===== src/rtl/cpu_pkg.sv =====
// Shared definitions for the hardwired control sequencer.
// Opcodes, IR field positions, FSM states and opcode classes.
package cpu_pkg;

  localparam int OPC_W = 5;

  localparam int OP_HI = 31;
  localparam int OP_LO = 27;
  localparam int RA_HI = 26;
  localparam int RA_LO = 23;
  localparam int RB_HI = 22;
  localparam int RB_LO = 19;
  localparam int RC_HI = 18;
  localparam int RC_LO = 15;

  localparam logic [OPC_W-1:0] OP_ADD  = 5'b00011;
  localparam logic [OPC_W-1:0] OP_SUB  = 5'b00100;
  localparam logic [OPC_W-1:0] OP_AND  = 5'b00101;
  localparam logic [OPC_W-1:0] OP_OR   = 5'b00110;
  localparam logic [OPC_W-1:0] OP_ROR  = 5'b00111;
  localparam logic [OPC_W-1:0] OP_ROL  = 5'b01000;
  localparam logic [OPC_W-1:0] OP_SHR  = 5'b01001;
  localparam logic [OPC_W-1:0] OP_SHRA = 5'b01010;
  localparam logic [OPC_W-1:0] OP_SHL  = 5'b01011;
  localparam logic [OPC_W-1:0] OP_DIV  = 5'b01111;
  localparam logic [OPC_W-1:0] OP_MUL  = 5'b10000;
  localparam logic [OPC_W-1:0] OP_NEG  = 5'b10001;
  localparam logic [OPC_W-1:0] OP_NOT  = 5'b10010;
  localparam logic [OPC_W-1:0] OP_NOP  = 5'b11010;
  localparam logic [OPC_W-1:0] OP_HALT = 5'b11011;

  typedef enum logic [2:0] {
    T0, T1, T2, T3, T4, T5, T6, HALTED
  } state_t;

  typedef enum logic [2:0] {
    C_BIN, C_MD, C_UN, C_NOP, C_HALT, C_BAD
  } op_class_t;

  function automatic op_class_t classify(
    input logic [OPC_W-1:0] op
  );
    op_class_t c;
    case (op)
      OP_ADD, OP_SUB, OP_AND, OP_OR,
      OP_ROR, OP_ROL, OP_SHR, OP_SHRA,
      OP_SHL:          c = C_BIN;
      OP_DIV, OP_MUL:  c = C_MD;
      OP_NEG, OP_NOT:  c = C_UN;
      OP_NOP:          c = C_NOP;
      OP_HALT:         c = C_HALT;
      default:         c = C_BAD;
    endcase
    return c;
  endfunction

endpackage


===== src/rtl/alu_control_sequencer_if.sv =====
// Control bundle between the sequencer and the DataPath.
// master = sequencer side, slave = DataPath side.
interface alu_control_sequencer_if #(
  parameter int NUM_REGS = 16,
  parameter int OPC_W    = 5
);
  logic [31:0]         IR;
  logic                PCout, Zhighout, Zlowout, MDRout;
  logic                MARin, PCin, MDRin, IRin;
  logic                Yin, IncPC, Read;
  logic                ZHighIn, ZLowIn, HIin, LOin;
  logic [NUM_REGS-1:0] Rin, Rout;
  logic [OPC_W-1:0]    opcode;
  logic                run, illegal;

  modport master (
    input  IR,
    output PCout, Zhighout, Zlowout, MDRout,
    output MARin, PCin, MDRin, IRin,
    output Yin, IncPC, Read,
    output ZHighIn, ZLowIn, HIin, LOin,
    output Rin, Rout, opcode, run, illegal
  );

  modport slave (
    output IR,
    input  PCout, Zhighout, Zlowout, MDRout,
    input  MARin, PCin, MDRin, IRin,
    input  Yin, IncPC, Read,
    input  ZHighIn, ZLowIn, HIin, LOin,
    input  Rin, Rout, opcode, run, illegal
  );
endinterface


===== src/rtl/reg_sel_decoder.sv =====
// 4-bit register index plus enable to one-hot select.
// All-zero output whenever the enable is low.
module reg_sel_decoder #(
  parameter int N = 16
) (
  input  logic [3:0]   idx,
  input  logic         en,
  output logic [N-1:0] onehot
);
  assign onehot = en ? (N'(1) << idx) : '0;
endmodule


===== src/rtl/alu_control_sequencer.sv =====
// Hardwired fetch/execute sequencer for register ALU ops.
// Moore outputs from state and IR; clear forces all strobes low.
module alu_control_sequencer #(
  parameter int NUM_REGS = 16,
  parameter int OPC_W    = 5
) (
  input logic                      clock,
  input logic                      clear,
  alu_control_sequencer_if.master  bus
);
  import cpu_pkg::*;

  state_t           state, nxt;
  logic [OPC_W-1:0] op_q;
  logic [3:0]       ra_q, rb_q, rc_q;
  logic [OPC_W-1:0] cur_op;
  logic [3:0]       cur_ra, cur_rb, cur_rc;
  op_class_t        cls;
  logic             rin_en, rout_en;
  logic [3:0]       rin_idx, rout_idx;
  logic [OPC_W-1:0] op_out;
  logic             unused_ir;

  assign unused_ir = ^bus.IR[RC_LO-1:0];

  // T3 decodes the live IR; later states use the copy taken in T3.
  assign cur_op = (state == T3) ? bus.IR[OP_HI:OP_LO] : op_q;
  assign cur_ra = (state == T3) ? bus.IR[RA_HI:RA_LO] : ra_q;
  assign cur_rb = (state == T3) ? bus.IR[RB_HI:RB_LO] : rb_q;
  assign cur_rc = (state == T3) ? bus.IR[RC_HI:RC_LO] : rc_q;
  assign cls    = classify(cur_op);

  always_ff @(posedge clock or posedge clear) begin
    if (clear) state <= T0;
    else       state <= nxt;
  end

  always_ff @(posedge clock or posedge clear) begin
    if (clear) begin
      op_q <= '0;
      ra_q <= '0;
      rb_q <= '0;
      rc_q <= '0;
    end else if (state == T3) begin
      op_q <= cur_op;
      ra_q <= cur_ra;
      rb_q <= cur_rb;
      rc_q <= cur_rc;
    end
  end

  always_comb begin
    nxt = T0;
    unique case (state)
      T0: nxt = T1;
      T1: nxt = T2;
      T2: nxt = T3;
      T3: begin
        unique case (cls)
          C_NOP, C_BAD: nxt = T0;
          C_HALT:       nxt = HALTED;
          default:      nxt = T4;
        endcase
      end
      T4:     nxt = (cls == C_UN) ? T0 : T5;
      T5:     nxt = (cls == C_MD) ? T6 : T0;
      T6:     nxt = T0;
      HALTED: nxt = HALTED;
      default: nxt = T0;
    endcase
  end

  always_comb begin
    bus.PCout    = 1'b0;
    bus.Zhighout = 1'b0;
    bus.Zlowout  = 1'b0;
    bus.MDRout   = 1'b0;
    bus.MARin    = 1'b0;
    bus.PCin     = 1'b0;
    bus.MDRin    = 1'b0;
    bus.IRin     = 1'b0;
    bus.Yin      = 1'b0;
    bus.IncPC    = 1'b0;
    bus.Read     = 1'b0;
    bus.ZHighIn  = 1'b0;
    bus.ZLowIn   = 1'b0;
    bus.HIin     = 1'b0;
    bus.LOin     = 1'b0;
    rin_en       = 1'b0;
    rout_en      = 1'b0;
    rin_idx      = cur_ra;
    rout_idx     = cur_rb;
    op_out       = '0;
    if (!clear) begin
      unique case (state)
        T0: begin
          bus.PCout = 1'b1;
          bus.MARin = 1'b1;
          bus.IncPC = 1'b1;
        end
        T1: begin
          bus.Read  = 1'b1;
          bus.MDRin = 1'b1;
        end
        T2: begin
          bus.MDRout = 1'b1;
          bus.IRin   = 1'b1;
        end
        T3: begin
          unique case (cls)
            C_BIN: begin
              rout_en  = 1'b1;
              rout_idx = cur_rc;
              bus.Yin  = 1'b1;
            end
            C_MD: begin
              rout_en  = 1'b1;
              rout_idx = cur_ra;
              bus.Yin  = 1'b1;
            end
            C_UN: begin
              rout_en    = 1'b1;
              op_out     = cur_op;
              bus.ZLowIn = 1'b1;
            end
            default: ;
          endcase
        end
        T4: begin
          unique case (cls)
            C_BIN: begin
              rout_en    = 1'b1;
              op_out     = cur_op;
              bus.ZLowIn = 1'b1;
            end
            C_MD: begin
              rout_en     = 1'b1;
              op_out      = cur_op;
              bus.ZLowIn  = 1'b1;
              bus.ZHighIn = 1'b1;
            end
            C_UN: begin
              bus.Zlowout = 1'b1;
              rin_en      = 1'b1;
            end
            default: ;
          endcase
        end
        T5: begin
          unique case (cls)
            C_BIN: begin
              bus.Zlowout = 1'b1;
              rin_en      = 1'b1;
            end
            C_MD: begin
              bus.Zlowout = 1'b1;
              bus.LOin    = 1'b1;
            end
            default: ;
          endcase
        end
        T6: begin
          bus.Zhighout = 1'b1;
          bus.HIin     = 1'b1;
        end
        HALTED: ;
        default: ;
      endcase
    end
  end

  assign bus.opcode  = op_out;
  assign bus.run     = (state != HALTED);
  assign bus.illegal = !clear && (state == T3)
                     && (cls == C_BAD);

  reg_sel_decoder #(.N(NUM_REGS)) u_rin (
    .idx    (rin_idx),
    .en     (rin_en),
    .onehot (bus.Rin)
  );

  reg_sel_decoder #(.N(NUM_REGS)) u_rout (
    .idx    (rout_idx),
    .en     (rout_en),
    .onehot (bus.Rout)
  );

endmodule


===== src/flat_wrapper.sv =====
// flat-port wrapper written by rule: the top's interface ports become plain ports
module alu_control_sequencer_flat import cpu_pkg::*;
#(
  parameter int NUM_REGS = 16,
  parameter int OPC_W    = 5
)
  (clock, clear, bus_IR, bus_PCout, bus_Zhighout, bus_Zlowout, bus_MDRout, bus_MARin, bus_PCin, bus_MDRin, bus_IRin, bus_Yin, bus_IncPC, bus_Read, bus_ZHighIn, bus_ZLowIn, bus_HIin, bus_LOin, bus_Rin, bus_Rout, bus_opcode, bus_run, bus_illegal);
  alu_control_sequencer_if #(.NUM_REGS(NUM_REGS), .OPC_W(OPC_W)) bus_i ();
  input logic clock;
  input logic clear;
  input wire logic [$bits(bus_i.IR)-1:0] bus_IR;
  output wire logic [$bits(bus_i.PCout)-1:0] bus_PCout;
  output wire logic [$bits(bus_i.Zhighout)-1:0] bus_Zhighout;
  output wire logic [$bits(bus_i.Zlowout)-1:0] bus_Zlowout;
  output wire logic [$bits(bus_i.MDRout)-1:0] bus_MDRout;
  output wire logic [$bits(bus_i.MARin)-1:0] bus_MARin;
  output wire logic [$bits(bus_i.PCin)-1:0] bus_PCin;
  output wire logic [$bits(bus_i.MDRin)-1:0] bus_MDRin;
  output wire logic [$bits(bus_i.IRin)-1:0] bus_IRin;
  output wire logic [$bits(bus_i.Yin)-1:0] bus_Yin;
  output wire logic [$bits(bus_i.IncPC)-1:0] bus_IncPC;
  output wire logic [$bits(bus_i.Read)-1:0] bus_Read;
  output wire logic [$bits(bus_i.ZHighIn)-1:0] bus_ZHighIn;
  output wire logic [$bits(bus_i.ZLowIn)-1:0] bus_ZLowIn;
  output wire logic [$bits(bus_i.HIin)-1:0] bus_HIin;
  output wire logic [$bits(bus_i.LOin)-1:0] bus_LOin;
  output wire logic [$bits(bus_i.Rin)-1:0] bus_Rin;
  output wire logic [$bits(bus_i.Rout)-1:0] bus_Rout;
  output wire logic [$bits(bus_i.opcode)-1:0] bus_opcode;
  output wire logic [$bits(bus_i.run)-1:0] bus_run;
  output wire logic [$bits(bus_i.illegal)-1:0] bus_illegal;
  assign bus_i.IR = bus_IR;
  assign bus_PCout = bus_i.PCout;
  assign bus_Zhighout = bus_i.Zhighout;
  assign bus_Zlowout = bus_i.Zlowout;
  assign bus_MDRout = bus_i.MDRout;
  assign bus_MARin = bus_i.MARin;
  assign bus_PCin = bus_i.PCin;
  assign bus_MDRin = bus_i.MDRin;
  assign bus_IRin = bus_i.IRin;
  assign bus_Yin = bus_i.Yin;
  assign bus_IncPC = bus_i.IncPC;
  assign bus_Read = bus_i.Read;
  assign bus_ZHighIn = bus_i.ZHighIn;
  assign bus_ZLowIn = bus_i.ZLowIn;
  assign bus_HIin = bus_i.HIin;
  assign bus_LOin = bus_i.LOin;
  assign bus_Rin = bus_i.Rin;
  assign bus_Rout = bus_i.Rout;
  assign bus_opcode = bus_i.opcode;
  assign bus_run = bus_i.run;
  assign bus_illegal = bus_i.illegal;
  alu_control_sequencer #(.NUM_REGS(NUM_REGS), .OPC_W(OPC_W)) u_core (.clock(clock), .clear(clear), .bus(bus_i));
endmodule

===== config.mk =====
export PLATFORM = asap7
export DESIGN_NAME = alu_control_sequencer_flat
export DESIGN_NICKNAME = d
export VERILOG_FILES = /design/src/rtl/cpu_pkg.sv /design/src/rtl/alu_control_sequencer_if.sv /design/src/rtl/reg_sel_decoder.sv /design/src/rtl/alu_control_sequencer.sv /design/src/flat_wrapper.sv
export SDC_FILE = /design/constraint.sdc
export NUM_CORES = 1
export LEC_CHECK = 0
export ABC_CLOCK_PERIOD_IN_PS = 450
export BUFFER_PORTS_ARGS = -buffer_cell BUFx2_ASAP7_75t_R
export CAP_MARGIN = 20
export CORE_MARGIN = 0.5
export CORE_UTILIZATION = 45
export CORNER = BC
export DETAILED_ROUTE_END_ITERATION = 10
export GPL_TIMING_DRIVEN = 0
export PLACE_DENSITY_LB_ADDON = 0.3
export SETUP_SLACK_MARGIN = 15.0
export SLEW_MARGIN = 20
export SYNTH_ARGS = -nofsm -noshare
export SYNTH_HDL_FRONTEND = slang
export SYNTH_HIERARCHICAL = 1
export SYNTH_MINIMUM_KEEP_SIZE = 0
export SYNTH_SLANG_ARGS = --single-unit
export TNS_END_PERCENT = 1

===== constraint.sdc =====
# times in ps, capacitances in fF
create_clock -name clock -period 450 [get_ports clock]
set_input_delay 90 -clock clock [delete_from_list [all_inputs] [get_ports clock]]
set_output_delay 90 -clock clock [all_outputs]
set_load 5 [all_outputs]

===== asap7_excerpts/config.mk =====
# From asap7/config.mk (excerpt)
# The design's config.mk overrides what is set with ?=.
export DONT_USE_CELLS          = *x1p*_ASAP7* *xp*_ASAP7*
export DONT_USE_CELLS          += SDF* ICG*
export IO_PLACER_H             ?= M4
export IO_PLACER_V             ?= M5
export PLACE_DENSITY ?= 0.60
export MIN_ROUTING_LAYER       ?= M2
export MIN_CLK_ROUTING_LAYER   ?= M4
export MAX_ROUTING_LAYER       ?= M7

===== asap7_excerpts/tech.lef =====
# From asap7/lef/asap7_tech_1x_201209.lef (excerpt)
LAYER M1
  TYPE ROUTING ;
  DIRECTION VERTICAL ;
  PITCH 0.036 ;
  WIDTH 0.018 ;
END M1
LAYER M2
  TYPE ROUTING ;
  DIRECTION HORIZONTAL ;
  WIDTH 0.018 ;
  PITCH 0.045 0.036 ;
END M2
LAYER M3
  TYPE ROUTING ;
  DIRECTION VERTICAL ;
  PITCH 0.036 ;
  WIDTH 0.018 ;
END M3
LAYER M4
  TYPE ROUTING ;
  DIRECTION HORIZONTAL ;
  PITCH 0.048 ;
  WIDTH 0.024 ;
END M4
LAYER M5
  TYPE ROUTING ;
  DIRECTION VERTICAL ;
  PITCH 0.048 ;
  WIDTH 0.024 ;
END M5
LAYER M6
  TYPE ROUTING ;
  DIRECTION HORIZONTAL ;
  PITCH 0.064 ;
  WIDTH 0.032 ;
END M6
LAYER M7
  TYPE ROUTING ;
  DIRECTION VERTICAL ;
  PITCH 0.064 ;
  WIDTH 0.032 ;
  TYPE ROUTING ;
  DIRECTION VERTICAL ;
END M7
# From asap7/lef/asap7sc7p5t_28_R_1x_220121a.lef (excerpt)
SITE asap7sc7p5t
  CLASS CORE ;
  SIZE 0.054 BY 0.270 ;
END asap7sc7p5t

===== asap7_excerpts/setRC.tcl =====
# From asap7/setRC.tcl (excerpt)
# kohm/um and fF/um, for estimates until the routed wires are extracted.
set_layer_rc -layer M2 -resistance 4.62311E-02 -capacitance 1.84542E-01
set_layer_rc -layer M3 -resistance 3.63251E-02 -capacitance 1.53955E-01
set_layer_rc -layer M4 -resistance 2.03083E-02 -capacitance 1.89434E-01
set_layer_rc -layer M5 -resistance 1.93005E-02 -capacitance 1.71593E-01
set_layer_rc -layer M6 -resistance 1.18619E-02 -capacitance 1.76146E-01
set_layer_rc -layer M7 -resistance 1.25311E-02 -capacitance 1.47030E-01
set_wire_rc -signal -resistance 3.23151E-02 -capacitance 1.73323E-01
set_wire_rc -clock -resistance 5.13971E-02 -capacitance 1.44549E-01

===== asap7_excerpts/cells.lib =====
/* Excerpt of the cell library that the flow read, with its values unchanged. Cells: for some kinds
   of gate, the type with the most instances after synthesis of run 1. It also covers part of the
   worst setup path after layout of run 1. Delay tables are given for some arcs of that path, cut to
   the rows and columns near its slews and loads. Of an arc's conditions, only those that set its
   delay on the path are kept. All files have the units and conditions of the first. Everything else
   is left out. */
/* asap7/lib/NLDM/asap7sc7p5t_AO_RVT_FF_nldm_211120.lib.gz */
library (asap7sc7p5t_AO_RVT_FF_nldm_211120) {
  delay_model : table_lookup;
  capacitive_load_unit (1,ff);
  leakage_power_unit : "1pW";
  time_unit : "1ps";
  voltage_unit : "1V";
  input_threshold_pct_fall : 50;
  input_threshold_pct_rise : 50;
  nom_temperature : 0;
  nom_voltage : 0.77;
  output_threshold_pct_fall : 50;
  output_threshold_pct_rise : 50;
  slew_lower_threshold_pct_fall : 10;
  slew_lower_threshold_pct_rise : 10;
  slew_upper_threshold_pct_fall : 90;
  slew_upper_threshold_pct_rise : 90;
  operating_conditions (PVT_0P77V_0C) {
    process : 1;
    temperature : 0;
    voltage : 0.77;
  }
  cell (AO21x1_ASAP7_75t_R) {
    area : 0.08748;
    leakage_power () {
      value : 82.0151;
    }
    pin (Y) {
      direction : output;
      function : "(A1 * A2) + (B)";
    }
    pin (A1) {
      direction : input;
      capacitance : 0.620008;
    }
    pin (A2) {
      direction : input;
      capacitance : 0.634173;
    }
    pin (B) {
      direction : input;
      capacitance : 0.634463;
    }
  }
}
/* asap7/lib/NLDM/asap7sc7p5t_INVBUF_RVT_FF_nldm_220122.lib.gz */
library (asap7sc7p5t_INVBUF_RVT_FF_nldm_211120) {
  lu_table_template (delay_template_7x7_x1) {
    variable_1 : input_net_transition;
    variable_2 : total_output_net_capacitance;
  }
  cell (BUFx3_ASAP7_75t_R) {
    area : 0.08748;
    pin (Y) {
      direction : output;
      function : "A";
      timing () {
        related_pin : "A";
        timing_sense : positive_unate;
        timing_type : combinational;
        cell_rise (delay_template_7x7_x1) {
          index_1 ("5, 10, 20");
          index_2 ("2.88, 5.76");
          values ( \
            "13.2707, 16.1685", \
            "14.7776, 17.6644", \
            "17.495, 20.3944" \
          );
        }
      }
    }
    pin (A) {
      direction : input;
      capacitance : 0.693513;
    }
  }
  cell (INVx3_ASAP7_75t_R) {
    area : 0.0729;
    pin (Y) {
      direction : output;
      function : "!A";
      timing () {
        related_pin : "A";
        timing_sense : negative_unate;
        timing_type : combinational;
        cell_rise (delay_template_7x7_x1) {
          index_1 ("5, 10, 20");
          index_2 ("2.88, 5.76");
          values ( \
            "5.65107, 8.23892", \
            "7.24391, 9.95335", \
            "9.47072, 13.0249" \
          );
        }
      }
    }
    pin (A) {
      direction : input;
      capacitance : 1.95945;
    }
  }
}
/* asap7/lib/NLDM/asap7sc7p5t_OA_RVT_FF_nldm_211120.lib.gz */
library (asap7sc7p5t_OA_RVT_FF_nldm_211120) {
  lu_table_template (delay_template_7x7_x1) {
    variable_1 : input_net_transition;
    variable_2 : total_output_net_capacitance;
  }
  cell (OA211x2_ASAP7_75t_R) {
    area : 0.11664;
    pin (Y) {
      direction : output;
      function : "(A1 * B * C) + (A2 * B * C)";
      timing () {
        related_pin : "B";
        timing_sense : positive_unate;
        timing_type : combinational;
        when : "(A1 * A2 * C)";
        cell_fall (delay_template_7x7_x1) {
          index_1 ("5, 10");
          index_2 ("1.44, 2.88");
          values ( \
            "25.5709, 28.4498", \
            "27.1545, 30.0301" \
          );
        }
      }
    }
    pin (A1) {
      direction : input;
      capacitance : 0.541166;
    }
    pin (A2) {
      direction : input;
      capacitance : 0.570419;
    }
    pin (B) {
      direction : input;
      capacitance : 0.437017;
    }
    pin (C) {
      direction : input;
      capacitance : 0.447261;
    }
  }
}
/* asap7/lib/NLDM/asap7sc7p5t_SIMPLE_RVT_FF_nldm_211120.lib.gz */
library (asap7sc7p5t_SIMPLE_RVT_FF_nldm_250407) {
  lu_table_template (delay_template_7x7) {
    variable_1 : input_net_transition;
    variable_2 : total_output_net_capacitance;
  }
  cell (AND3x1_ASAP7_75t_R) {
    area : 0.08748;
    pin (Y) {
      direction : output;
      function : "(A * B * C)";
      timing () {
        related_pin : "C";
        timing_sense : positive_unate;
        timing_type : combinational;
        cell_rise (delay_template_7x7) {
          index_1 ("10, 20, 40");
          index_2 ("0.72, 1.44");
          values ( \
            "17.804, 20.4043", \
            "19.0026, 21.6116", \
            "20.7297, 23.4116" \
          );
        }
      }
    }
    pin (A) {
      direction : input;
      capacitance : 0.653322;
    }
    pin (B) {
      direction : input;
      capacitance : 0.612447;
    }
    pin (C) {
      direction : input;
      capacitance : 0.645417;
    }
  }
  cell (AND5x1_ASAP7_75t_R) {
    area : 0.11664;
    cell_leakage_power : 56.8964;
    leakage_power () {
      value : 56.8964;
    }
    pin (Y) {
      direction : output;
      function : "(A * B * C * D * E)";
    }
    pin (A) {
      direction : input;
      capacitance : 0.565781;
    }
    pin (B) {
      direction : input;
      capacitance : 0.521039;
    }
    pin (C) {
      direction : input;
      capacitance : 0.519626;
    }
    pin (D) {
      direction : input;
      capacitance : 0.519304;
    }
    pin (E) {
      direction : input;
      capacitance : 0.560405;
    }
  }
  cell (OR3x1_ASAP7_75t_R) {
    area : 0.08748;
    pin (Y) {
      direction : output;
      function : "(A) + (B) + (C)";
      timing () {
        related_pin : "A";
        timing_sense : positive_unate;
        timing_type : combinational;
        cell_fall (delay_template_7x7) {
          index_1 ("5, 10");
          index_2 ("0.72, 1.44");
          values ( \
            "17.9991, 20.5635", \
            "19.2306, 21.7854" \
          );
        }
      }
    }
    pin (A) {
      direction : input;
      capacitance : 0.653695;
    }
    pin (B) {
      direction : input;
      capacitance : 0.613187;
    }
    pin (C) {
      direction : input;
      capacitance : 0.646268;
    }
  }
}
/* asap7/lib/NLDM/asap7sc7p5t_SEQ_RVT_FF_nldm_220123.lib */
library (asap7sc7p5t_SEQ_RVT_FF_nldm_220123) {
  lu_table_template (delay_template_7x7) {
    variable_1 : input_net_transition;
    variable_2 : total_output_net_capacitance;
  }
  cell (DFFASRHQNx1_ASAP7_75t_R) {
    area : 0.37908;
    leakage_power () {
      value : 190.671;
    }
    pin (QN) {
      direction : output;
      function : "IQN";
      timing () {
        related_pin : "CLK";
        timing_sense : non_unate;
        timing_type : rising_edge;
        cell_fall (delay_template_7x7) {
          index_1 ("20, 40, 80");
          index_2 ("1.44, 2.88, 5.76");
          values ( \
            "44.7739, 51.0991, 60.73", \
            "48.9207, 55.2367, 64.8754", \
            "54.4289, 60.7485, 70.3828" \
          );
        }
      }
    }
    pin (CLK) {
      direction : input;
      capacitance : 0.503152;
    }
    pin (D) {
      direction : input;
      capacitance : 0.623429;
    }
    pin (RESETN) {
      direction : input;
      capacitance : 0.802909;
    }
    pin (SETN) {
      direction : input;
      capacitance : 1.16446;
    }
    ff (IQN,IQNN) {
      clear : "!SETN";
      clocked_on : "CLK";
      next_state : "!D";
      preset : "!RESETN";
    }
  }
}

The excerpt's cells in the synthesized netlist of run 1
{ "synth_cell_usage": {"columns": ["lib_cell", "count", "area_um2"], "rows": [
  ["AO21x1", 22, 1.925],
  ["AND5x1", 19, 2.216],
  ["AND3x1", 18, 1.575],
  ["DFFASRHQNx1", 16, 6.065],
  ["OA211x2", 5, 0.583],
  ["OR3x1", 5, 0.437],
  ["INVx3", 2, 0.146],
  ["other types (26)", 143, 13.836],
  ["total", 230, 26.783]
]} }

Slew, load and delay along the final worst setup path of run 1
Extracted parasitics: loads include the wires, and delays are computed at the effective capacitance, not at the whole load.
{ "layout_path_start": {"path_type": "register -> output", "launch_clk_at_ps": 33.6} }
{ "layout_arcs": {"columns": ["lib_cell", "pins", "edges", "input_wire_delay_ps", "input_transition_ps", "output_load_fF", "cell_delay_ps"], "rows": [
  ["DFFASRHQNx1", "CLK -> QN", "rise -> fall", 0.0, 23.9, 1.55, 46.0],
  ["BUFx6f", "A -> Y", "fall -> fall", 0.2, 19.9, 5.45, 17.6],
  ["NOR2x2", "B -> Y", "fall -> rise", 0.7, 8.9, 3.31, 9.8],
  ["BUFx6f", "A -> Y", "rise -> rise", 0.2, 13.7, 6.20, 15.3],
  ["AND3x1", "C -> Y", "rise -> rise", 1.0, 10.5, 0.71, 17.8],
  ["AO21x2", "B -> Y", "rise -> rise", 0.1, 9.0, 1.51, 13.1],
  ["BUFx6f", "A -> Y", "rise -> rise", 0.1, 9.0, 7.39, 14.6],
  ["INVx8", "A -> Y", "rise -> fall", 0.8, 11.5, 6.34, 6.1],
  ["OR3x1", "A -> Y", "fall -> fall", 0.6, 8.1, 0.47, 17.9],
  ["OA211x2", "B -> Y", "fall -> fall", 0.0, 7.2, 2.84, 28.9],
  ["AO222x2", "B1 -> Y", "fall -> fall", 0.4, 15.0, 0.84, 30.3],
  ["OA21x2", "A2 -> Y", "fall -> fall", 0.1, 9.6, 5.64, 24.1],
  ["INVx3", "A -> Y", "fall -> rise", 0.7, 19.4, 5.27, 12.1],
  ["AND5x1", "D -> Y", "rise -> rise", 0.5, 15.7, 0.90, 31.0],
  ["BUFx3", "A -> Y", "rise -> rise", 0.1, 13.1, 5.14, 17.7]
]} }
{ "layout_capture": {"t_arrival_ps": 341.8, "required_time_ps": 360.0, "setup_slack_ps": 18.2} }

==> flow_metrics.tcl, run 1 <==
set metrics [dict create \
    period_share 0.959 \
    critPathMaxFanout 8 \
    final_core_util 0.619 \
    clock-skew-final_ps 2.10 \
    vias_per_cell 6.64 \
    die_w_um 8.71 \
    nets 366 \
    clock_latency_ps 34 \
    power.leakage_nw 22.6 \
    yosys_warnings 35 \
    fmax_mhz 2320 \
    die_height_um 8.71 \
    cts_buffer_depth 2 \
    hold_buffers 0 \
    first_pass_iters 4 \
    cts_sinks 16 \
    hpwlAfterDp_um 491 \
    cts-buffers-inserted 3 \
    die-area_um2 75.9 \
    ys_seq_area_frac 0.226 \
    final_max_slew_viol_count 0 \
    num_antenna_cells 0 \
    cts_root_buf "BUFx2" \
    grt_max_degree 19 \
    area.growth.synth_to_final_pct 34.0 \
    arrival_ps 342 \
    std_cell_rows 28 \
    status "finished, final reports clean" \
    cp.required_ps 360 \
    instances_no_fill 387 \
    grt_pass1_vias 2248 \
    synth.distinct_cells 33 \
    relSlewSlack 0.636 \
    drt_iter0_drc 76 \
    tns_ps 0 \
    hold_violations 0 \
    hold_class "reg -> reg" \
    initial_utilization 0.462 \
    layout_commonest_cell "BUFx2" \
    min_period_ps 432 \
    drive_gt1_frac 0.544 \
    htreeDepth 1 \
    layout_setup_ws_ps 18.2 \
    final_cell_mix "BUFx2 (73), BUFx3 (22), AO21x1 (22), AND5x1 (19), AND3x1 (18)" \
    cap_violations 0 \
    wl_per_cell_um 1.65 \
    power_mw 0.765 \
    syn_area_per_cell_um2 0.116 \
    vias 2568 \
    grt_overflow_total 0 \
    dp_cells 372 \
    path_class "reg -> out" \
    drc_errors 0 \
    ant_nets 0 \
    core_area_um2 58.0 \
    portBuffers 71 \
    cts_tree "done" \
    io_pins 88 \
    syn_area_um2 26.8 \
    synth-seq-cells 16 \
    setup_viol 0 \
    syn_inst 230 \
    place.gp.congestion 0.522 \
    grt_pass1_wl_um 990 \
    cp-start-kind "flop" \
    tightest_slew_ps 117 \
    rsz0062_at_grt "true" \
    cts.clk_slew.worst_paths_ps 24 \
    vdd_drop_max_v 0.00380 \
    place_ws_ps 21.7 \
    grt.total_usage 0.0996 \
    wirelength_um 638 \
    power_density_nw_per_um2 21300 \
    critPathCaptureType "output port" \
]
[final cells by class]
| cell class | instances | area [um^2] |
|---|---|---|
| clock buffers | 4 | 0.394 |
| tie cells | 17 | 0.744 |
| fillers | 353 | 22.1 |
| flip-flops and latches | 16 | 6.07 |
| well taps | 56 | 1.63 |
| plain buffers | 23 | 2.67 |
| repair buffers | 82 | 6.34 |
| multi-input cells | 164 | 16.7 |
| inverters | 25 | 1.40 |
[cells in the mapped netlist, drive strengths merged]
| cell | n | share of area |
|---|---|---|
| AO21 | 26 | 0.087 |
| NOR2 | 16 | 0.059 |
| OR2 | 8 | 0.026 |
| AOI21 | 2 | 0.0087 |
| INV | 25 | 0.051 |
| AO221 | 1 | 0.0054 |
| OAI21 | 2 | 0.0087 |
| AND5 | 19 | 0.083 |
| BUF | 23 | 0.10 |
| AND4 | 13 | 0.053 |
| TIEHI | 1 | 0.0016 |
| AOI221 | 1 | 0.0076 |
| AND2 | 16 | 0.052 |
| OA211 | 5 | 0.022 |
| AO222 | 4 | 0.026 |
| OR3 | 5 | 0.016 |
| OA22 | 1 | 0.0054 |
| TIELO | 1 | 0.0016 |
| OR4 | 4 | 0.015 |
| AND3 | 20 | 0.066 |
| DFFASRHQN | 16 | 0.23 |
| NAND2 | 7 | 0.023 |
| AO32 | 3 | 0.013 |
| OA21 | 11 | 0.042 |
[power breakdown]
part	total [mW]	switching, mW	internal, mW	leakage (nW)
combinational	0.612	0.333	0.279	20.5
sequential	0.114	0.0203	0.0940	1.88
clock	0.0388	0.0198	0.0190	0.283
[layer usage]
metal / vias to the layer above / global-route usage / routed length [um]
M1: 1024 / - / -
M2: 1328 / 0.239 / 239
M3: 180 / 0.190 / 305
M4: 36 / 0.0237 / 65
M5: 0 / 0.0326 / 28
M6: 0 / 0 / 0
M7: - / 0 / 0
[cell families (layout without fill, tap and decap cells)]
family | Yosys count | in the layout | share of synthesized area
AND/OR/NAND/NOR | 108 | 108 | 0.394
AO/OA/AOI/OAI | 56 | 56 | 0.226
buffers and inverters | 48 | 134 | 0.151
flip-flops | 16 | 16 | 0.226
other | 2 | 17 | 0.00327
[per-stage QoR]
stage	hold slack (ps)	cell area, um^2
3_5_place_dp	51.0	34.2
4_1_cts	51.3	34.8
6_report	51.3	35.9
3_3_place_gp	50.6	34.2
2_1_floorplan	49.4	27.4
5_1_grt	53.0	35.9
[flip-flops by register name (all words and copies together) (netlist names)]
signal / count
u_core/state: 3
u_core/op_q: 5
u_core/ra_q: 4
u_core/rb_q: 4
[what timing repair did]
action,4_1_cts,5_1_grt
endpoints found under the setup margin,12,24
gates resized for setup,2,14
pin swaps,0,1
setup buffers,2,9
[path summary, 6_finish.rpt]
kind	endpoint	start	cells after the start	slack, ps
min in group asynchronous	u_core/state[2]$_DFF_PP0_	clear	2	84
worst min-delay path	u_core/ra_q[2]$_DFFE_PP0P_	u_core/ra_q[2]$_DFFE_PP0P_	2	51
max in group asynchronous	u_core/ra_q[1]$_DFFE_PP0P_	clear	2	344
worst max register to register	u_core/state[2]$_DFF_PP0_	u_core/state[1]$_DFF_PP0_	9	222
worst min register to register	u_core/ra_q[2]$_DFFE_PP0P_	u_core/ra_q[2]$_DFFE_PP0P_	2	51
worst max-delay path	bus_Rout[2]	u_core/state[1]$_DFF_PP0_	14	18
[critical path, stage by stage, from the launching register on]
cell and delay [ps]:
DFFASRHQNx1 46, BUFx6f 18, NOR2x2 10, BUFx6f 15, AND3x1 18, AO21x2 13, BUFx6f 15, INVx8 6
OR3x1 18, OA211x2 29, AO222x2 30, OA21x2 24, INVx3 12, AND5x1 31, BUFx3 18
Power figures use the tool's default switching activity.
==> inputs of run 2 (changes only) <==
--- a/config.mk
+++ b/config.mk
@@ -8,14 +8,13 @@
 export ABC_CLOCK_PERIOD_IN_PS = 450
 export BUFFER_PORTS_ARGS = -buffer_cell BUFx2_ASAP7_75t_R
 export CAP_MARGIN = 20
-export CORE_MARGIN = 0.5
 export CORE_UTILIZATION = 45
 export CORNER = BC
+export CTS_BUF_LIST = BUFx4_ASAP7_75t_R BUFx8_ASAP7_75t_R BUFx16f_ASAP7_75t_R
 export DETAILED_ROUTE_END_ITERATION = 10
 export GPL_TIMING_DRIVEN = 0
 export PLACE_DENSITY_LB_ADDON = 0.3
 export SETUP_SLACK_MARGIN = 15.0
-export SLEW_MARGIN = 20
 export SYNTH_ARGS = -nofsm -noshare
 export SYNTH_HDL_FRONTEND = slang
 export SYNTH_HIERARCHICAL = 1
==> flow_metrics.tcl, run 2 (synthesis results as in run 1) <==
set metrics [dict create \
    portBuffers 71 \
    min_period_ps 438 \
    setup_viol 0 \
    cts.clk_slew.worst_paths_ps 16 \
    grt_max_degree 19 \
    critPathMaxFanout 8 \
    period_share 0.973 \
    top_register "u_core/op_q" \
    power_density_nw_per_um2 21800 \
    final_cell_mix "BUFx2 (70), BUFx3 (22), AO21x1 (22), BUFx6f (19), AND3x1 (17)" \
    drc_errors 0 \
    cts_buffer_depth 2 \
    final_core_util 0.669 \
    critPathCaptureType "output port" \
    dpl_cell_area_um2 34.2 \
    hpwlAfterDp_um 541 \
    intPower_mw 0.429 \
    wirelength_um 769 \
    cts-buffers-inserted 3 \
    status "finished, final reports clean" \
    fmax_mhz 2280 \
    path_class "reg -> out" \
    clock_latency_ps 39 \
    power_frac_clock 0.053 \
    grt_pass1_vias 2311 \
    grt.total_usage 0.0872 \
    cts_sinks 16 \
    wl_m4_um 65 \
    crit_path_top_delay_cell "DFFASRHQNx1" \
    seqPwrFrac 0.135 \
    num_antenna_cells 0 \
    vias_per_cell 6.91 \
    power_mw 0.844 \
    fillers 352 \
    design_area_um2 38.8 \
    tightest_slew_ps 115 \
    power_frac_comb 0.812 \
    area.growth.synth_to_final_pct 44.7 \
    hold_violations 0 \
    crit_top_cell "BUFx6f" \
    htreeDepth 1 \
    cp.required_ps 360 \
    std_cell_rows 28 \
    place.gp.congestion 0.549 \
    crit_chain "BUFx6f > NOR2x2 > BUFx6f > AND3x1 > AO21x2 > BUFx6f > INVx8 > OR3x1 > OA211x2 > AO222x2 > OA21x2 > INVx4 > AND5x2 > BUFx3" \
    crit_path_max_incr_delay_ps 43 \
    m3RoutedLength_um 389 \
    p_sw_mw 0.415 \
    grt_overflow_total 0 \
    initial_utilization 0.462 \
    tns_ps 0 \
    io_pins 88 \
    wl_per_cell_um 1.95 \
    power.leakage_nw 24.6 \
    layout_commonest_cell "BUFx2" \
    layout_setup_ws_ps 12.2 \
    core_area_um2 58.0 \
    largest_register_ffs 5 \
    cp-start-kind "flop" \
    first_pass_iters 2 \
    ant_nets 0 \
    relSlewSlack 0.640 \
    die-area_um2 94.4 \
    final_max_slew_viol_count 0 \
    clock-skew-final_ps 1.64 \
    p_sw_frac 0.491 \
    cts_tree "done" \
    drive_gt1_frac 0.587 \
    vdd_drop_max_v 0.00400 \
    arrival_ps 348 \
    place_ws_ps 21.3 \
    vias 2728 \
    drt_iter0_drc 93 \
    wl_m2_um 283 \
    largestRegisters "u_core/op_q x5, u_core/ra_q x4, u_core/rb_q x4" \
    rsz0062_at_grt "true" \
    nets 374 \
    cap_violations 0 \
    cts_root_buf "BUFx4" \
    die_w_um 9.71 \
    die_height_um 9.71 \
    hold_class "reg -> reg" \
    grt_pass1_wl_um 1100 \
]
-- run 2: cell count changes in the layout (fill, tap and decap cells not counted), sizes merged --
cell,before,now
BUF,109,117
-- run 2: worst paths after layout --
path                                              end  slack (ps)  depth (start not counted)                  startpoint
max                                       bus_Rout[9]          12                         14   u_core/state[0]$_DFF_PP0_
min                        u_core/ra_q[2]$_DFFE_PP0P_          52                          2  u_core/ra_q[2]$_DFFE_PP0P_
max reg2reg                 u_core/state[2]$_DFF_PP0_         218                          9   u_core/state[0]$_DFF_PP0_
min reg2reg                u_core/ra_q[2]$_DFFE_PP0P_          52                          2  u_core/ra_q[2]$_DFFE_PP0P_
max in group asynchronous  u_core/op_q[4]$_DFFE_PP0P_         347                          2                       clear
min in group asynchronous  u_core/rb_q[3]$_DFFE_PP0P_          82                          2                       clear
-- run 2: stage by stage --
stage | std cells | hold WS [ps]
2_1_floorplan | 245 | 49.4
3_5_place_dp | 372 | 51.1
5_1_grt | 395 | 54.0
3_3_place_gp | 372 | 50.6
4_1_cts | 380 | 51.7
6_report | 395 | 51.7
-- run 2: routing by layer --
metal  global-route usage  up-vias  part of all wire
M1                      -     1040                 -
M2                  0.205     1459              0.37
M3                  0.170      188              0.51
M4                 0.0236       41             0.085
M5                 0.0242        0             0.039
M6                      0        0                 0
M7                      0        -                 0
-- run 2: timing repair --
action                                  CTS  global route
pin swaps                                 0            11
gates resized for setup                  15            32
hold buffers                              0             0
setup buffers                             4            15
endpoints found under the setup margin   12            26
-- run 2: final cells by class --
cell class	instances	area, um^2	area share
Multi-Input combinational cell	164	18.2	0.470
Timing Repair Buffer	90	7.51	0.194
Sequential cell	16	6.07	0.156
Buffer	23	2.64	0.0681
Tap cell	56	1.63	0.0421
Inverter	25	1.46	0.0376
Tie cell	17	0.744	0.0192
Clock buffer	4	0.481	0.0124
-- run 2: power by group through the flow --
| stage | logic [mW] | registers [mW] | clock network (mW) |
|---|---|---|---|
| 6_report | 0.685 | 0.114 | 0.0450 |
| 5_1_grt | 0.705 | 0.116 | 0.0470 |
| 4_1_cts | 0.583 | 0.114 | 0.0449 |
| 3_5_place_dp | 0.568 | 0.116 | 0 |
| 3_3_place_gp | 0.563 | 0.116 | 0 |
| 2_1_floorplan | 0.505 | 0.114 | 0 |
-- run 2: worst max-delay path: cells and delay by family, from the launching register on --
kind | cells | cell delay [ps]
buffers and inverters | 6 | 83
flip-flops | 1 | 43
AND/OR/NAND/NOR | 4 | 79
AO/OA/AOI/OAI | 4 | 99
==> inputs of run 3 (changes only) <==
--- a/config.mk
+++ b/config.mk
@@ -12,9 +12,9 @@
 export CORNER = BC
 export CTS_BUF_LIST = BUFx4_ASAP7_75t_R BUFx8_ASAP7_75t_R BUFx16f_ASAP7_75t_R
 export DETAILED_ROUTE_END_ITERATION = 10
-export GPL_TIMING_DRIVEN = 0
 export PLACE_DENSITY_LB_ADDON = 0.3
 export SETUP_SLACK_MARGIN = 15.0
+export SLEW_MARGIN = 20
 export SYNTH_ARGS = -nofsm -noshare
 export SYNTH_HDL_FRONTEND = slang
 export SYNTH_HIERARCHICAL = 1
==> flow_metrics.tcl, run 3 (synthesis results as in run 1) <==
set metrics [dict create \
    grt_overflow_total 0 \
    die_height_um 9.71 \
    final_cell_mix "BUFx2 (62), BUFx3 (35), AO21x1 (22), AND5x1 (19), AND3x1 (17)" \
    grt_use_m4 0.0224 \
    htreeDepth 1 \
    r2r-end "u_core/state[2]$_DFF_PP0_" \
    vdd_drop_max_v 0.00378 \
    vias_per_cell 6.72 \
    period_share 0.956 \
    grt_pass1_wl_um 1000 \
    hpwlAfterDp_um 503 \
    instances_no_fill 379 \
    crit_path_top_delay_cell "DFFASRHQNx1" \
    drive_gt1_frac 0.542 \
    ant_nets 0 \
    critPathMaxFanout 13 \
    tns_ps 0 \
    r2r_setup_slack_ps 209 \
    gr-usage-m2 0.184 \
    grt_max_degree 20 \
    grt_pass1_vias 2206 \
    tightest_slew_ps 67.9 \
    cts-buffers-inserted 3 \
    die_w_um 9.71 \
    drt_iter0_drc 71 \
    power_density_nw_per_um2 21300 \
    wl_per_cell_um 1.75 \
    hold_violations 0 \
    place_ws_ps 21.7 \
    largest_register_ffs 5 \
    cp.required_ps 360 \
    min_period_ps 430 \
    path_class "reg -> out" \
    crit_path_start "u_core/state[0]$_DFF_PP0_" \
    first_pass_iters 3 \
    cts_buffer_depth 2 \
    io_pins 88 \
    cts_root_buf "BUFx4" \
    relSlewSlack 0.788 \
    status "finished, final reports clean" \
    crit_chain "NOR2x2 > BUFx3 > AND3x1 > AO21x2 > INVx2 > AND4x2 > AND2x4 > AO32x1 > AND2x4 > AND3x2 > AND3x1 > BUFx2" \
    wirelength_um 662 \
    num_antenna_cells 0 \
    rsz0062_at_grt "true" \
    std_cell_rows 28 \
    critPathCaptureType "output port" \
    use_m3 0.150 \
    die-area_um2 94.4 \
    cap_violations 0 \
    portBuffers 71 \
    fmax_mhz 2330 \
    dp_cells 354 \
    cts_tree "done" \
    grt.total_usage 0.0795 \
    r2r-start "u_core/state[0]$_DFF_PP0_" \
    initial_utilization 0.462 \
    clock-skew-final_ps 1.52 \
    hold_class "reg -> reg" \
    arrival_ps 340 \
    final_max_slew_viol_count 0 \
    largestRegisters "u_core/op_q x5, u_core/ra_q x4, u_core/rb_q x4" \
    hold_ws_ps 51.8 \
    hold_buffers 0 \
    drc_errors 0 \
    power_mw 0.741 \
    nets 358 \
    core_area_um2 58.0 \
    r2r_cells 9 \
    crit_end "bus_Rin[13]" \
    fillers 368 \
    layout_commonest_cell "BUFx2" \
    layout_setup_ws_ps 19.9 \
    place.gp.congestion 0.559 \
    grt.busiest_layer "M2" \
    area.growth.synth_to_final_pct 30.1 \
    setup_viol 0 \
    cts.clk_slew.worst_paths_ps 15 \
    cts_sinks 16 \
    vias 2546 \
    cp-start-kind "flop" \
    clock_latency_ps 38 \
    power.leakage_nw 21.4 \
    crit_path_max_incr_delay_ps 49 \
    top_register "u_core/op_q" \
]
-- run 3: cell types whose count changed in the layout (fill, tap and decap cells not counted), moves of 8 or more --
cell / change
BUFx3: +13
AND5x1: +9
BUFx2: -8
AND5x2: -9
BUFx6f: -19
-- run 3: how the worst min path moves through the flow --
stage,startpoint,end,cells after the start
3_5_place_dp,u_core/rb_q[2]$_DFFE_PP0P_,u_core/rb_q[2]$_DFFE_PP0P_,2
3_3_place_gp,u_core/rb_q[2]$_DFFE_PP0P_,u_core/rb_q[2]$_DFFE_PP0P_,2
6_report,u_core/rb_q[2]$_DFFE_PP0P_,u_core/rb_q[2]$_DFFE_PP0P_,2
4_1_cts,u_core/rb_q[2]$_DFFE_PP0P_,u_core/rb_q[2]$_DFFE_PP0P_,2
5_1_grt,u_core/rb_q[2]$_DFFE_PP0P_,u_core/rb_q[2]$_DFFE_PP0P_,2
2_1_floorplan,u_core/rb_q[1]$_DFFE_PP0P_,u_core/rb_q[1]$_DFFE_PP0P_,2
-- run 3: timing repair --
item,4_1_cts,5_1_grt
endpoints found under the setup margin,29,20
cloned,0,0
pin swaps,2,5
setup buffers,5,16
resized for setup,6,12
-- run 3: area by class of cell --
class                      count  area (um^2)  area share
multi-input combinational    164         16.9       0.486
timing repair buffer          97         7.58       0.218
sequential                    16         6.07       0.174
tap                           56         1.63      0.0469
inverter                      25         1.40      0.0402
tie                           17        0.744      0.0213
clock buffer                   4        0.481      0.0138
-- run 3: power by group --
part	switching, mW	internal, mW
sequential	0.0241	0.0943
clock	0.0187	0.0259
combinational	0.325	0.253
total	0.368	0.373
-- run 3: critical path: cells and delay by family, from the launching register on --
kind | cells | cell delay, ps
compound gates | 2 | 48
flops | 1 | 49
simple gates | 7 | 147
buf+inv | 3 | 51
-- run 3: metrics by stage --
stage | utilization | area [um^2]
2_1_floorplan | - | 27.4
3_3_place_gp | 0.552 | 32.0
3_5_place_dp | 0.552 | 32.0
4_1_cts | 0.572 | 33.2
5_1_grt | 0.601 | 34.8
6_report | 0.601 | 34.8
-- run 3: routing by layer --
metal  wire length [um]  vias to the layer above
M1                    -                     1008
M2                  252                     1316
M3                  306                      178
M4                   66                       44
M5                   35                        0
M6                    0                        0
M7                    0                        -
